$ cat src/rtl/traffic_pkg.sv
// Shared phase codes, lamp encodings, converter states and 7-segment lookup
// for the traffic-light lane display logic.
package traffic_pkg;

  localparam logic [2:0] GR = 3'd3;
  localparam logic [2:0] YR = 3'd4;
  localparam logic [2:0] RG = 3'd5;
  localparam logic [2:0] RY = 3'd6;

  localparam logic [2:0] LAMP_R = 3'b100;
  localparam logic [2:0] LAMP_Y = 3'b010;
  localparam logic [2:0] LAMP_G = 3'b001;

  typedef enum logic [1:0] {
    CNV_LOAD  = 2'd0,
    CNV_SHIFT = 2'd1,
    CNV_STORE = 2'd2
  } cnv_state_t;

  // Active-low {g,f,e,d,c,b,a}; non-decimal codes blank the digit.
  function automatic logic [6:0] seg7(input logic [3:0] digit);
    case (digit)
      4'd0:    seg7 = 7'h40;
      4'd1:    seg7 = 7'h79;
      4'd2:    seg7 = 7'h24;
      4'd3:    seg7 = 7'h30;
      4'd4:    seg7 = 7'h19;
      4'd5:    seg7 = 7'h12;
      4'd6:    seg7 = 7'h02;
      4'd7:    seg7 = 7'h78;
      4'd8:    seg7 = 7'h00;
      4'd9:    seg7 = 7'h10;
      default: seg7 = 7'h7F;
    endcase
  endfunction

endpackage

$ cat src/rtl/bin2bcd_seq.sv
// Sequential shift-add-3 converter: 7-bit binary (0..99) to two BCD digits,
// one LOAD cycle, seven SHIFT cycles and one STORE cycle with a done pulse.
module bin2bcd_seq
  import traffic_pkg::*;
(
  input  logic       clk,
  input  logic       reset,
  input  logic       start,
  input  logic [6:0] bin,
  output logic       done,
  output logic [3:0] tens,
  output logic [3:0] ones
);

  cnv_state_t  state_reg, state_next;
  logic [7:0]  bcd_reg, bcd_next;
  logic [6:0]  shift_reg, shift_next;
  logic [2:0]  cnt_reg, cnt_next;
  logic [7:0]  bcd_adj;
  logic [14:0] shifted;

  always_ff @(posedge clk or negedge reset) begin
    if (!reset) begin
      state_reg <= CNV_LOAD;
      bcd_reg   <= '0;
      shift_reg <= '0;
      cnt_reg   <= '0;
    end else begin
      state_reg <= state_next;
      bcd_reg   <= bcd_next;
      shift_reg <= shift_next;
      cnt_reg   <= cnt_next;
    end
  end

  always_comb begin
    state_next   = state_reg;
    bcd_next     = bcd_reg;
    shift_next   = shift_reg;
    cnt_next     = cnt_reg;
    done         = 1'b0;
    bcd_adj[7:4] = (bcd_reg[7:4] >= 4'd5) ? bcd_reg[7:4] + 4'd3 : bcd_reg[7:4];
    bcd_adj[3:0] = (bcd_reg[3:0] >= 4'd5) ? bcd_reg[3:0] + 4'd3 : bcd_reg[3:0];
    shifted      = {bcd_adj, shift_reg} << 1;
    case (state_reg)
      CNV_LOAD: begin
        if (start) begin
          shift_next = bin;
          bcd_next   = '0;
          cnt_next   = '0;
          state_next = CNV_SHIFT;
        end
      end
      CNV_SHIFT: begin
        bcd_next   = shifted[14:7];
        shift_next = shifted[6:0];
        cnt_next   = cnt_reg + 3'd1;
        if (cnt_reg == 3'd6) state_next = CNV_STORE;
      end
      CNV_STORE: begin
        done       = 1'b1;
        state_next = CNV_LOAD;
      end
      default: state_next = CNV_LOAD;
    endcase
  end

  assign tens = bcd_reg[7:4];
  assign ones = bcd_reg[3:0];

endmodule

$ cat src/rtl/lane_display_driver.sv
// Lamp decode for both lanes plus a 4-digit multiplexed countdown display,
// fed by one BCD converter shared round-robin between the two lanes.
module lane_display_driver
  import traffic_pkg::*;
#(
  parameter int SCAN_DIV  = 50000,
  parameter int BLINK_DIV = 25000000
) (
  input  logic       clk,
  input  logic       reset,
  input  logic       enable,
  input  logic [2:0] state,
  input  logic [6:0] timeLane1,
  input  logic [6:0] timeLane2,
  output logic [2:0] lamp1,
  output logic [2:0] lamp2,
  output logic [6:0] seg,
  output logic [3:0] an
);

  localparam int SCAN_W  = $clog2(SCAN_DIV);
  localparam int BLINK_W = $clog2(BLINK_DIV);
  localparam logic [SCAN_W-1:0]  SCAN_LAST  = SCAN_W'(SCAN_DIV - 1);
  localparam logic [BLINK_W-1:0] BLINK_LAST = BLINK_W'(BLINK_DIV - 1);

  logic               lane_sel_reg;
  logic [6:0]         lane_raw, lane_clamped;
  logic               conv_done;
  logic [3:0]         conv_tens, conv_ones;
  logic [3:0]         digit_reg [4];
  logic [SCAN_W-1:0]  scan_cnt_reg;
  logic [1:0]         scan_idx_reg;
  logic [BLINK_W-1:0] blink_cnt_reg;
  logic               blink_reg;
  logic [3:0]         scan_digit;
  logic               blank;
  logic [3:0]         an_next;
  logic [6:0]         seg_next;
  logic [2:0]         flash, lamp1_next, lamp2_next;

  assign lane_raw     = lane_sel_reg ? timeLane2 : timeLane1;
  assign lane_clamped = (lane_raw > 7'd99) ? 7'd99 : lane_raw;

  bin2bcd_seq u_bcd (
    .clk   (clk),
    .reset (reset),
    .start (1'b1),
    .bin   (lane_clamped),
    .done  (conv_done),
    .tens  (conv_tens),
    .ones  (conv_ones)
  );

  // Digit slots: 0=lane-1 ones, 1=lane-1 tens, 2=lane-2 ones, 3=lane-2 tens.
  assign scan_digit = digit_reg[scan_idx_reg];
  assign blank      = !enable || (scan_idx_reg[0] && (scan_digit == 4'd0));
  assign seg_next   = blank ? 7'h7F : seg7(scan_digit);

  always_comb begin
    an_next = 4'hF;
    if (!blank) an_next[scan_idx_reg] = 1'b0;
  end

  always_comb begin
    flash      = {1'b0, blink_reg, 1'b0};
    lamp1_next = flash;
    lamp2_next = flash;
    if (enable) begin
      case (state)
        GR: begin lamp1_next = LAMP_G; lamp2_next = LAMP_R; end
        YR: begin lamp1_next = LAMP_Y; lamp2_next = LAMP_R; end
        RG: begin lamp1_next = LAMP_R; lamp2_next = LAMP_G; end
        RY: begin lamp1_next = LAMP_R; lamp2_next = LAMP_Y; end
        default: ;
      endcase
    end
  end

  always_ff @(posedge clk or negedge reset) begin
    if (!reset) begin
      lane_sel_reg  <= 1'b0;
      for (int i = 0; i < 4; i++) digit_reg[i] <= '0;
      scan_cnt_reg  <= '0;
      scan_idx_reg  <= '0;
      blink_cnt_reg <= '0;
      blink_reg     <= 1'b0;
      lamp1         <= 3'b000;
      lamp2         <= 3'b000;
      seg           <= 7'h7F;
      an            <= 4'hF;
    end else begin
      // Both digits of a lane update in the same cycle, only from a finished conversion.
      if (conv_done) begin
        digit_reg[{lane_sel_reg, 1'b0}] <= conv_ones;
        digit_reg[{lane_sel_reg, 1'b1}] <= conv_tens;
        lane_sel_reg <= ~lane_sel_reg;
      end
      if (scan_cnt_reg == SCAN_LAST) begin
        scan_cnt_reg <= '0;
        scan_idx_reg <= scan_idx_reg + 2'd1;
      end else begin
        scan_cnt_reg <= scan_cnt_reg + 1'b1;
      end
      if (blink_cnt_reg == BLINK_LAST) begin
        blink_cnt_reg <= '0;
        blink_reg     <= ~blink_reg;
      end else begin
        blink_cnt_reg <= blink_cnt_reg + 1'b1;
      end
      lamp1 <= lamp1_next;
      lamp2 <= lamp2_next;
      seg   <= seg_next;
      an    <= an_next;
    end
  end

endmodule
$ cat config.mk
export PLATFORM = ihp-sg13g2
export DESIGN_NAME = lane_display_driver
export DESIGN_NICKNAME = d
export VERILOG_FILES = /design/src/rtl/traffic_pkg.sv /design/src/rtl/bin2bcd_seq.sv /design/src/rtl/lane_display_driver.sv
export SDC_FILE = /design/constraint.sdc
export NUM_CORES = 1
export LEC_CHECK = 0
export BUFFER_PORTS_ARGS = -buffer_cell sg13g2_buf_2
export CAP_MARGIN = 25
export CORE_ASPECT_RATIO = 0.6
export CORE_MARGIN = 22
export CORE_UTILIZATION = 55
export DETAILED_ROUTE_END_ITERATION = 6
export HOLD_SLACK_MARGIN = 0.06
export PLACE_DENSITY = 0.77
export SETUP_SLACK_MARGIN = 0.1
export SLEW_MARGIN = 20
export SYNTH_ARGS = -nofsm -noshare
export SYNTH_HDL_FRONTEND = slang
export SYNTH_SLANG_ARGS = --single-unit
$ cat constraint.sdc
create_clock -name clk -period 2.1 [get_ports clk]
set_clock_uncertainty 0.15 [all_clocks]
set_input_delay 0.42 -clock clk [delete_from_list [all_inputs] [get_ports clk]]
set_output_delay 0.42 -clock clk [all_outputs]
set_load 0.02 [all_outputs]
# == Yosys cells after proc, flatten, opt, wreduce, memory -nomap -nowiden ==
# Memories as Yosys holds them, arrays and structs flattened.
# Index checks and enable logic that the tools add are counted.
# word_totals
reg_bits,98
latchBits,0
mem_bits_rw,0
romBits,112
input_bits,20
out_inout_bits,17
mem_count,1
# op_classes
n_addsub,6
mul,0
div,0
magnitude_cmp,10
eq_ne,10
shifts,0
muxes,29
n_bitwise,6
reduce_logical,11
# memory_table
name,depth,word_bits,rd,rd_ports_with_merged_regs,wr,line_no,rtl
(no name shown),16,7,1,0,0,traffic_pkg.sv:22,case (digit)
# ops
cell,count
bitwise mux 16 bit,2
adder 25 x 1 -> 25 bit (second input constant),1
equality test 25 bit (second input constant),1
2-to-1 mux 25 bit,1
2-to-1 mux 4 bit,6
2-to-1 mux 7 bit,3
case mux 3 bit (3 select lines),2
adder 16 x 1 -> 16 bit (second input constant),1
demux 4 bit (select 2 bit),2
equality test 16 bit (second input constant),1
2-to-1 mux 16 bit,1
case mux 8 bit (2 select lines),1
case mux 7 bit (2 select lines),1
equality test 3 bit (second input constant),4
>= comparator 3 bit (second input constant),3
2-to-1 mux 3 bit,3
inverter 2 -> 3 bit,3
binary-select mux 4 bit (select 2 bit),1
>= comparator 4 x 3 -> 1 bit (second input constant),2
> comparator 7 bit (second input constant),1
< comparator 3 x 1 -> 1 bit (second input constant),2
case mux 3 bit (2 select lines),1
adder 4 x 2 -> 4 bit (second input constant),1
logical AND 1 bit,4
21 further kinds,24

# == Depth between registers and ports, before layout ==
# Gate-level depths: netlist of the first run.
# depth
word_depth,8
ltp_mapped,7
mapped_depth_nobuf,5

# == By module ==
# A second synthesis of the first run with hierarchy kept.
# unflattened
cells_unflattened,450
area_unflattened_um2,8458.5
# modules_own_cells
module,instances,cells_per_inst,area_each_um2
lane_display_driver,1,336,6588.0
bin2bcd_seq,1,114,1870.5

# == Worst setup path after synthesis of the first run ==
# OpenSTA, ideal clock, no wires.
# synth_path
kind,register -> register
from,reg blink_cnt_reg[0]
to,reg blink_cnt_reg[22]
setup_ns,0.122
t_arrival_ns,1.129
slack_ns,0.698
path_stages_with_launch,8
cell_sequence,dfrbpq_1 buf_8 nand4_1 nor4_2 and4_1 buf_8 nand3b_1 o21ai_1
# synth_via
elab_chain_len,2
# synth_rtl
item,line_no,rtl
start: declaration,lane_display_driver.sv:33,logic [BLINK_W-1:0] blink_cnt_reg;
start signal: assignment,lane_display_driver.sv:108,blink_cnt_reg <= blink_cnt_reg + 1'b1;
adder 25 x 1 -> 25 bit / equality test 25 bit (equally long branches),"lane_display_driver.sv:108, lane_display_driver.sv:104",
2-to-1 mux 25 bit (*),lane_display_driver.sv:104,if (blink_cnt_reg == BLINK_LAST) begin
# Every way passes the cells marked *; elsewhere a longest branch is shown, timed or not.
# A chain may end at the register's enable or synchronous reset.

# == Worst setup path in the final report of the first run ==
# layout_path
from,reg blink_cnt_reg[0]
to,reg blink_cnt_reg[24]
# Same word-level chain as after synthesis.

==> flow_summary.json, run 1 <==
{
  "status": "complete, but fails checks",
  "violations": "max-fanout violations",
  "htree_num_levels": 4,
  "cp-start-kind": "flop",
  "utilization_pct": 63.6,
  "dieWidth_um": 204,
  "clock-sinks": 98,
  "r2r-start": "blink_cnt_reg[0]$_DFF_PN0_",
  "syn-num-nets": 474,
  "final_cell_count_no_fill": 524,
  "nets": 532,
  "cts_made_buffers": 17,
  "irDropWorstVdd_v": 0.00861,
  "path_class": "flop to flop",
  "required_ns": 2.12,
  "ios": 37,
  "dp_hpwl_um": 9300,
  "synth_top_area_cell": "dfrbpq_1",
  "ys_seq_area_share_pct": 56.6,
  "multiInputGateArea_um2": 3200,
  "insertedDiodeCount": 0,
  "post_cts_resized": 0,
  "setup_violations": 0,
  "period_minus_slack_ns": 1.66,
  "grt_pass1_vias": 3408,
  "clk_pin_slew_ns": 0.03,
  "power_density_nw_per_um2": 475,
  "area_delta_synth_final_pct": 13.2,
  "endpoint_kind": "flop",
  "synth_commonest_cells": "dfrbpq_1 (98), inv_1 (37), nand2_1 (35)",
  "drv_slew": 0,
  "synth.most_common_cell": "dfrbpq_1",
  "cts_hold_buf": 0,
  "drtPass1Iterations": 4,
  "cts_tree": "done",
  "relSlewSlack_pct": 79.3,
  "ant_nets": 0,
  "fin_hold_ws_ns": 0.137,
  "max_stage_delay_ns": 0.35,
  "die_h_um": 140,
  "hold_end": "u_bcd.state_reg[0]$_DFFE_PN0P_",
  "dp_slack_ns": 0.453,
  "max_freq_mhz": 601,
  "max_slew.worst_pin.slew_ns": 0.518,
  "vias": 3284,
  "cp_slowest_cell": "nor4_2",
  "syn_area_um2": 8480,
  "postCtsSetupBuffers": 0,
  "final.fill_count": 697,
  "reg2reg_to": "blink_cnt_reg[24]$_DFF_PN0_",
  "synth_cell_types": 29,
  "fin_ws_ns": 0.437,
  "placementRows": 25,
  "clk_latency_ns": 0.30,
  "rsz0062_at_grt": "no",
  "min_period_over_period_pct": 79.2,
  "vias_per_cell": 6.27,
  "dp.cells": 493,
  "clockBufferDepth": 2,
  "start_util_pct": 56.2,
  "p_leak_nw": 412,
  "wire_per_inst_um": 23.8,
  "track_usage_pct": 6.14,
  "grt_pass1_wl_um": 20500,
  "antenna_found_initial": 0,
  "core_um2": 15100,
  "drive_above_1_share_pct": 10.7,
  "synth.area.top_cells": "dfrbpq_1 (57%), xnor2_1 (4.6%), mux2_1 (4.5%)",
  "ys_ff_latch": 98,
  "p_total_mw": 4.56,
  "maxCapViolCount": 0,
  "hold_start": "u_bcd.state_reg[1]$_DFFE_PN0P_",
  "final_area_um2": 9600,
  "grt-ovfl-total": 0,
  "worstPathCellList": "nand4_1 -> nor4_2 -> and4_1 -> buf_1 -> nor2_1",
  "fin_tns_setup_ns": 0,
  "postSynthCellCount": 454,
  "min_delay_path_depth": 1,
  "cp_max_fo": 8,
  "drt-initial-drc-count": 142,
  "yosysWarnings": 1,
  "ys.flop_type": "dfrbpq_1",
  "gp_congestion": 0.500,
  "syn_avg_cell_area_um2": 18.7,
  "synth_top_area_share_pct": 56.6,
  "arrival_ns": 1.68,
  "largest_register_ffs": 25,
  "drv_fanout": 1,
  "portBuffers": 36,
  "rrSetupSlack_ns": 0.44,
  "r2r_cells": 5,
  "drc": 0,
  "final_hold_viol_count": 0,
  "min_path_type": "flop to flop",
  "tap_cells": 0,
  "clockRootBuffer": "buf_8",
  "grt_max_degree": 17,
  "dpl-instance-area_um2": 8780,
  "drt_wl_total_um": 12500,
  "seqCellArea_um2": 4800,
  "die_area_um2": 28600
}
==> area by class of cell <==
type	count	area share [%]
Clock buffer	17	7.80
Clock inverter	14	0.794
Inverter	37	2.10
Multi-Input combinational cell	288	33.3
Sequential cell	98	50.0
Timing Repair Buffer	70	5.99
==> power by group <==
| group | internal (mW) | switching, mW | total, mW |
|---|---|---|---|
| clock network | 1.16 | 0.554 | 1.71 |
| logic | 0.0987 | 0.118 | 0.216 |
| registers | 2.60 | 0.0292 | 2.63 |
| total | 3.86 | 0.701 | 4.56 |
==> metal layers <==
layer   routed length [um]  vias up  global-route usage [%]
Metal3                5830       75                    10.7
Metal4                 255        6                  0.0788
Metal1                   -     1724                       -
Metal5                  19        -                       0
Metal2                6390     1479                    14.1
==> cell usage in the layout, fill, tap and decap left out, types with 2 or more instances in the layout <==
master,n
and4_1,6
nand4_1,8
and2_1,10
nand3b_1,7
nand2_1,35
buf_2,37
a22oi_1,15
nand2b_1,11
nor2_1,33
nor4_1,3
nor2b_1,12
and3_1,3
buf_1,33
nor3_1,13
o21ai_1,26
mux4_1,4
nand3_1,14
xor2_1,17
a221oi_1,4
or2_1,2
mux2_1,21
dfrbpq_1,98
buf_16,16
a21oi_1,12
a21o_1,3
inv_1,51
xnor2_1,27
==> cells by family (layout without fill, tap and decap cells) <==
logic type / count (synthesis) / count (layout) / share of synthesized area (%)
buffers and inverters: 68 / 138 / 5.69
multiplexers: 25 / 25 / 6.29
AO/OA/AOI/OAI: 60 / 60 / 7.12
XOR/XNOR: 44 / 44 / 7.53
AND/OR/NAND/NOR: 159 / 159 / 16.8
flip-flops: 98 / 98 / 56.6
==> critical path: cells and delay by family, from the launching register on <==
kind | cells | cell delay (ns)
and+or+nand+nor | 4 | 0.96
DFF | 1 | 0.23
buffers and inverters | 1 | 0.20
==> worst max path at each step <==
stage	startpoint	to	slack [ns]	depth (start not counted)
5_1_grt	blink_cnt_reg[0]$_DFF_PN0_	blink_cnt_reg[19]$_DFF_PN0_	0.31	5
3_5_place_dp	blink_cnt_reg[0]$_DFF_PN0_	blink_cnt_reg[24]$_DFF_PN0_	0.45	5
6_report	blink_cnt_reg[0]$_DFF_PN0_	blink_cnt_reg[24]$_DFF_PN0_	0.44	5
2_1_floorplan	blink_cnt_reg[0]$_DFF_PN0_	blink_cnt_reg[22]$_DFF_PN0_	0.70	7
4_1_cts	blink_cnt_reg[0]$_DFF_PN0_	blink_cnt_reg[24]$_DFF_PN0_	0.44	5
3_3_place_gp	blink_cnt_reg[0]$_DFF_PN0_	blink_cnt_reg[19]$_DFF_PN0_	0.51	5
Power figures use the tool's default switching activity.
==> inputs of run 2 (changes only) <==
clock period = 1.57 ns   (was 2.1 ns; I/O delays follow)
==> flow_summary.json, run 2 (synthesis gave the netlist of run 1 again) <==
{
  "largest_register_ffs": 25,
  "drt_wl_total_um": 12500,
  "drv_fanout": 1,
  "layout_common_cells": "dfrbpq_1 (97), inv_1 (51), buf_2 (42)",
  "rrSetupSlack_ns": 0.21,
  "cts_tree": "done",
  "drt-initial-drc-count": 126,
  "cts_made_buffers": 17,
  "r2r-start": "blink_cnt_reg[0]$_DFF_PN0_",
  "hold_start": "state[1]",
  "placementRows": 25,
  "min_delay_path_depth": 3,
  "drive_above_1_share_pct": 11.9,
  "grt-ovfl-total": 0,
  "track_usage_pct": 6.07,
  "status": "complete, but fails checks",
  "path_class": "flop to flop",
  "insertedDiodeCount": 0,
  "clock-sinks": 98,
  "start_util_pct": 56.2,
  "drv_slew": 0,
  "drc": 0,
  "period_minus_slack_ns": 1.36,
  "relSlewSlack_pct": 88.3,
  "die_h_um": 140,
  "setup_violations": 0,
  "min_period_over_period_pct": 86.9,
  "antenna_found_initial": 0,
  "core_um2": 15100,
  "grt_pass1_wl_um": 20500,
  "p_leak_nw": 400,
  "rsz0062_at_grt": "no",
  "power_density_nw_per_um2": 626,
  "irDropWorstVdd_v": 0.00838,
  "grt_pass1_vias": 3488,
  "max_slew.worst_pin.slew_ns": 0.294,
  "drtPass1Iterations": 4,
  "maxCapViolCount": 0,
  "reg2reg_to": "blink_cnt_reg[24]$_DFF_PN0_",
  "hold_end": "lamp2[0]$_DFF_PN0_",
  "tap_cells": 0,
  "endpoint_kind": "flop",
  "htree_num_levels": 4,
  "r2r_cells": 6,
  "vias_per_cell": 6.16,
  "portBuffers": 36,
  "clockBufferDepth": 2,
  "grt_max_degree": 17,
  "clk_pin_slew_ns": 0.03,
  "dieWidth_um": 204,
  "final_hold_viol_count": 0,
  "violations": "max-fanout violations",
  "final_common_cell": "dfrbpq_1",
  "ios": 37,
  "wire_per_inst_um": 23.2,
  "min_path_type": "primary input to flop",
  "ant_nets": 0,
  "cp-start-kind": "flop",
  "nets": 547,
  "area_delta_synth_final_pct": 15.1,
  "max_freq_mhz": 733,
  "gp_congestion": 0.497,
  "dp_hpwl_um": 9220,
  "clockRootBuffer": "buf_8",
  "clk_latency_ns": 0.30,
  "arrival_ns": 1.39,
  "fin_tns_setup_ns": 0,
  "p_total_mw": 6.11,
  "cp_max_fo": 7,
  "startpoint": "blink_cnt_reg[0]$_DFF_PN0_",
  "die_area_um2": 28600,
  "required_ns": 1.59,
  "vias": 3318
}
-- run 2: cell count changes in the layout (fill, tap and decap cells not counted) --
cell / previous run / this run
buf_1: 33 / 38
buf_2: 37 / 42
dlygate4sd3_1: 0 / 4
and4_1: 6 / 5
and4_2: 0 / 1
buf_4: 0 / 1
dfrbpq_1: 98 / 97
dfrbpq_2: 0 / 1
-- run 2: how the worst max path moves through the flow --
stage                                        endpoint  slack, ns  cells after the start
final                     blink_cnt_reg[24]$_DFF_PN0_       0.21                      6
after global routing      blink_cnt_reg[20]$_DFF_PN0_       0.14                      6
after CTS                            seg[4]$_DFF_PN1_       0.14                      5
after detailed placement  blink_cnt_reg[14]$_DFF_PN0_        0.1                      5
after global placement    blink_cnt_reg[24]$_DFF_PN0_       0.16                      5
after floorplan           blink_cnt_reg[22]$_DFF_PN0_       0.17                      7
-- run 2: timing repair --
action,in CTS,in global routing
gates resized for setup,0,4
cloned,0,0
hold buffers,3,1
setup buffers,1,3
pin swaps,1,0
endpoints found under the hold margin,2,1
setup endpoints to repair,2,18
-- run 2: routing by layer --
layer	global-route usage [%]	vias to the layer above	routed length (um)
Metal3	10.3	34	5780
Metal5	0	-	7
Metal4	0	2	85
Metal2	14.5	1523	6630
Metal1	-	1759	-
-- run 2: critical path, stage by stage, from the launching register on --
cell and delay [ns]:
dfrbpq_1 0.23, nand4_1 0.18, nor4_2 0.20, buf_2 0.16
nand4_1 0.15, xor2_1 0.13, nor2_1 0.06
-- run 2: metrics by stage --
| step | setup WS [ns] | hold WS [ns] | utilization, % | area (um2) | std cells |
|---|---|---|---|---|---|
| floorplan | 0.168 | 0.112 | - | 8480 | 454 |
| global placement | 0.165 | 0.128 | 58.5 | 8830 | 500 |
| CTS | 0.140 | 0.0712 | 64.3 | 9710 | 535 |
| finish | 0.205 | 0.125 | 64.7 | 9770 | 539 |
| global route | 0.143 | 0.115 | 64.7 | 9770 | 539 |
| detailed placement | 0.0983 | 0.134 | 58.5 | 8830 | 500 |
-- run 2: power by group --
| part | switching (mW) | internal [mW] | total [mW] |
|---|---|---|---|
| Sequential | 0.0377 | 3.48 | 3.52 |
| Combinational | 0.156 | 0.142 | 0.298 |
| Clock | 0.740 | 1.55 | 2.29 |
| Total | 0.934 | 5.18 | 6.11 |
-- run 2: final cells by class --
type                            instances  area (um2)
Clock buffer                           17         749
Clock inverter                         14        76.2
Fill cell                             706        5340
Inverter                               37         201
Multi-Input combinational cell        288        3200
Sequential cell                        98        4800
Timing Repair Buffer                   85         737
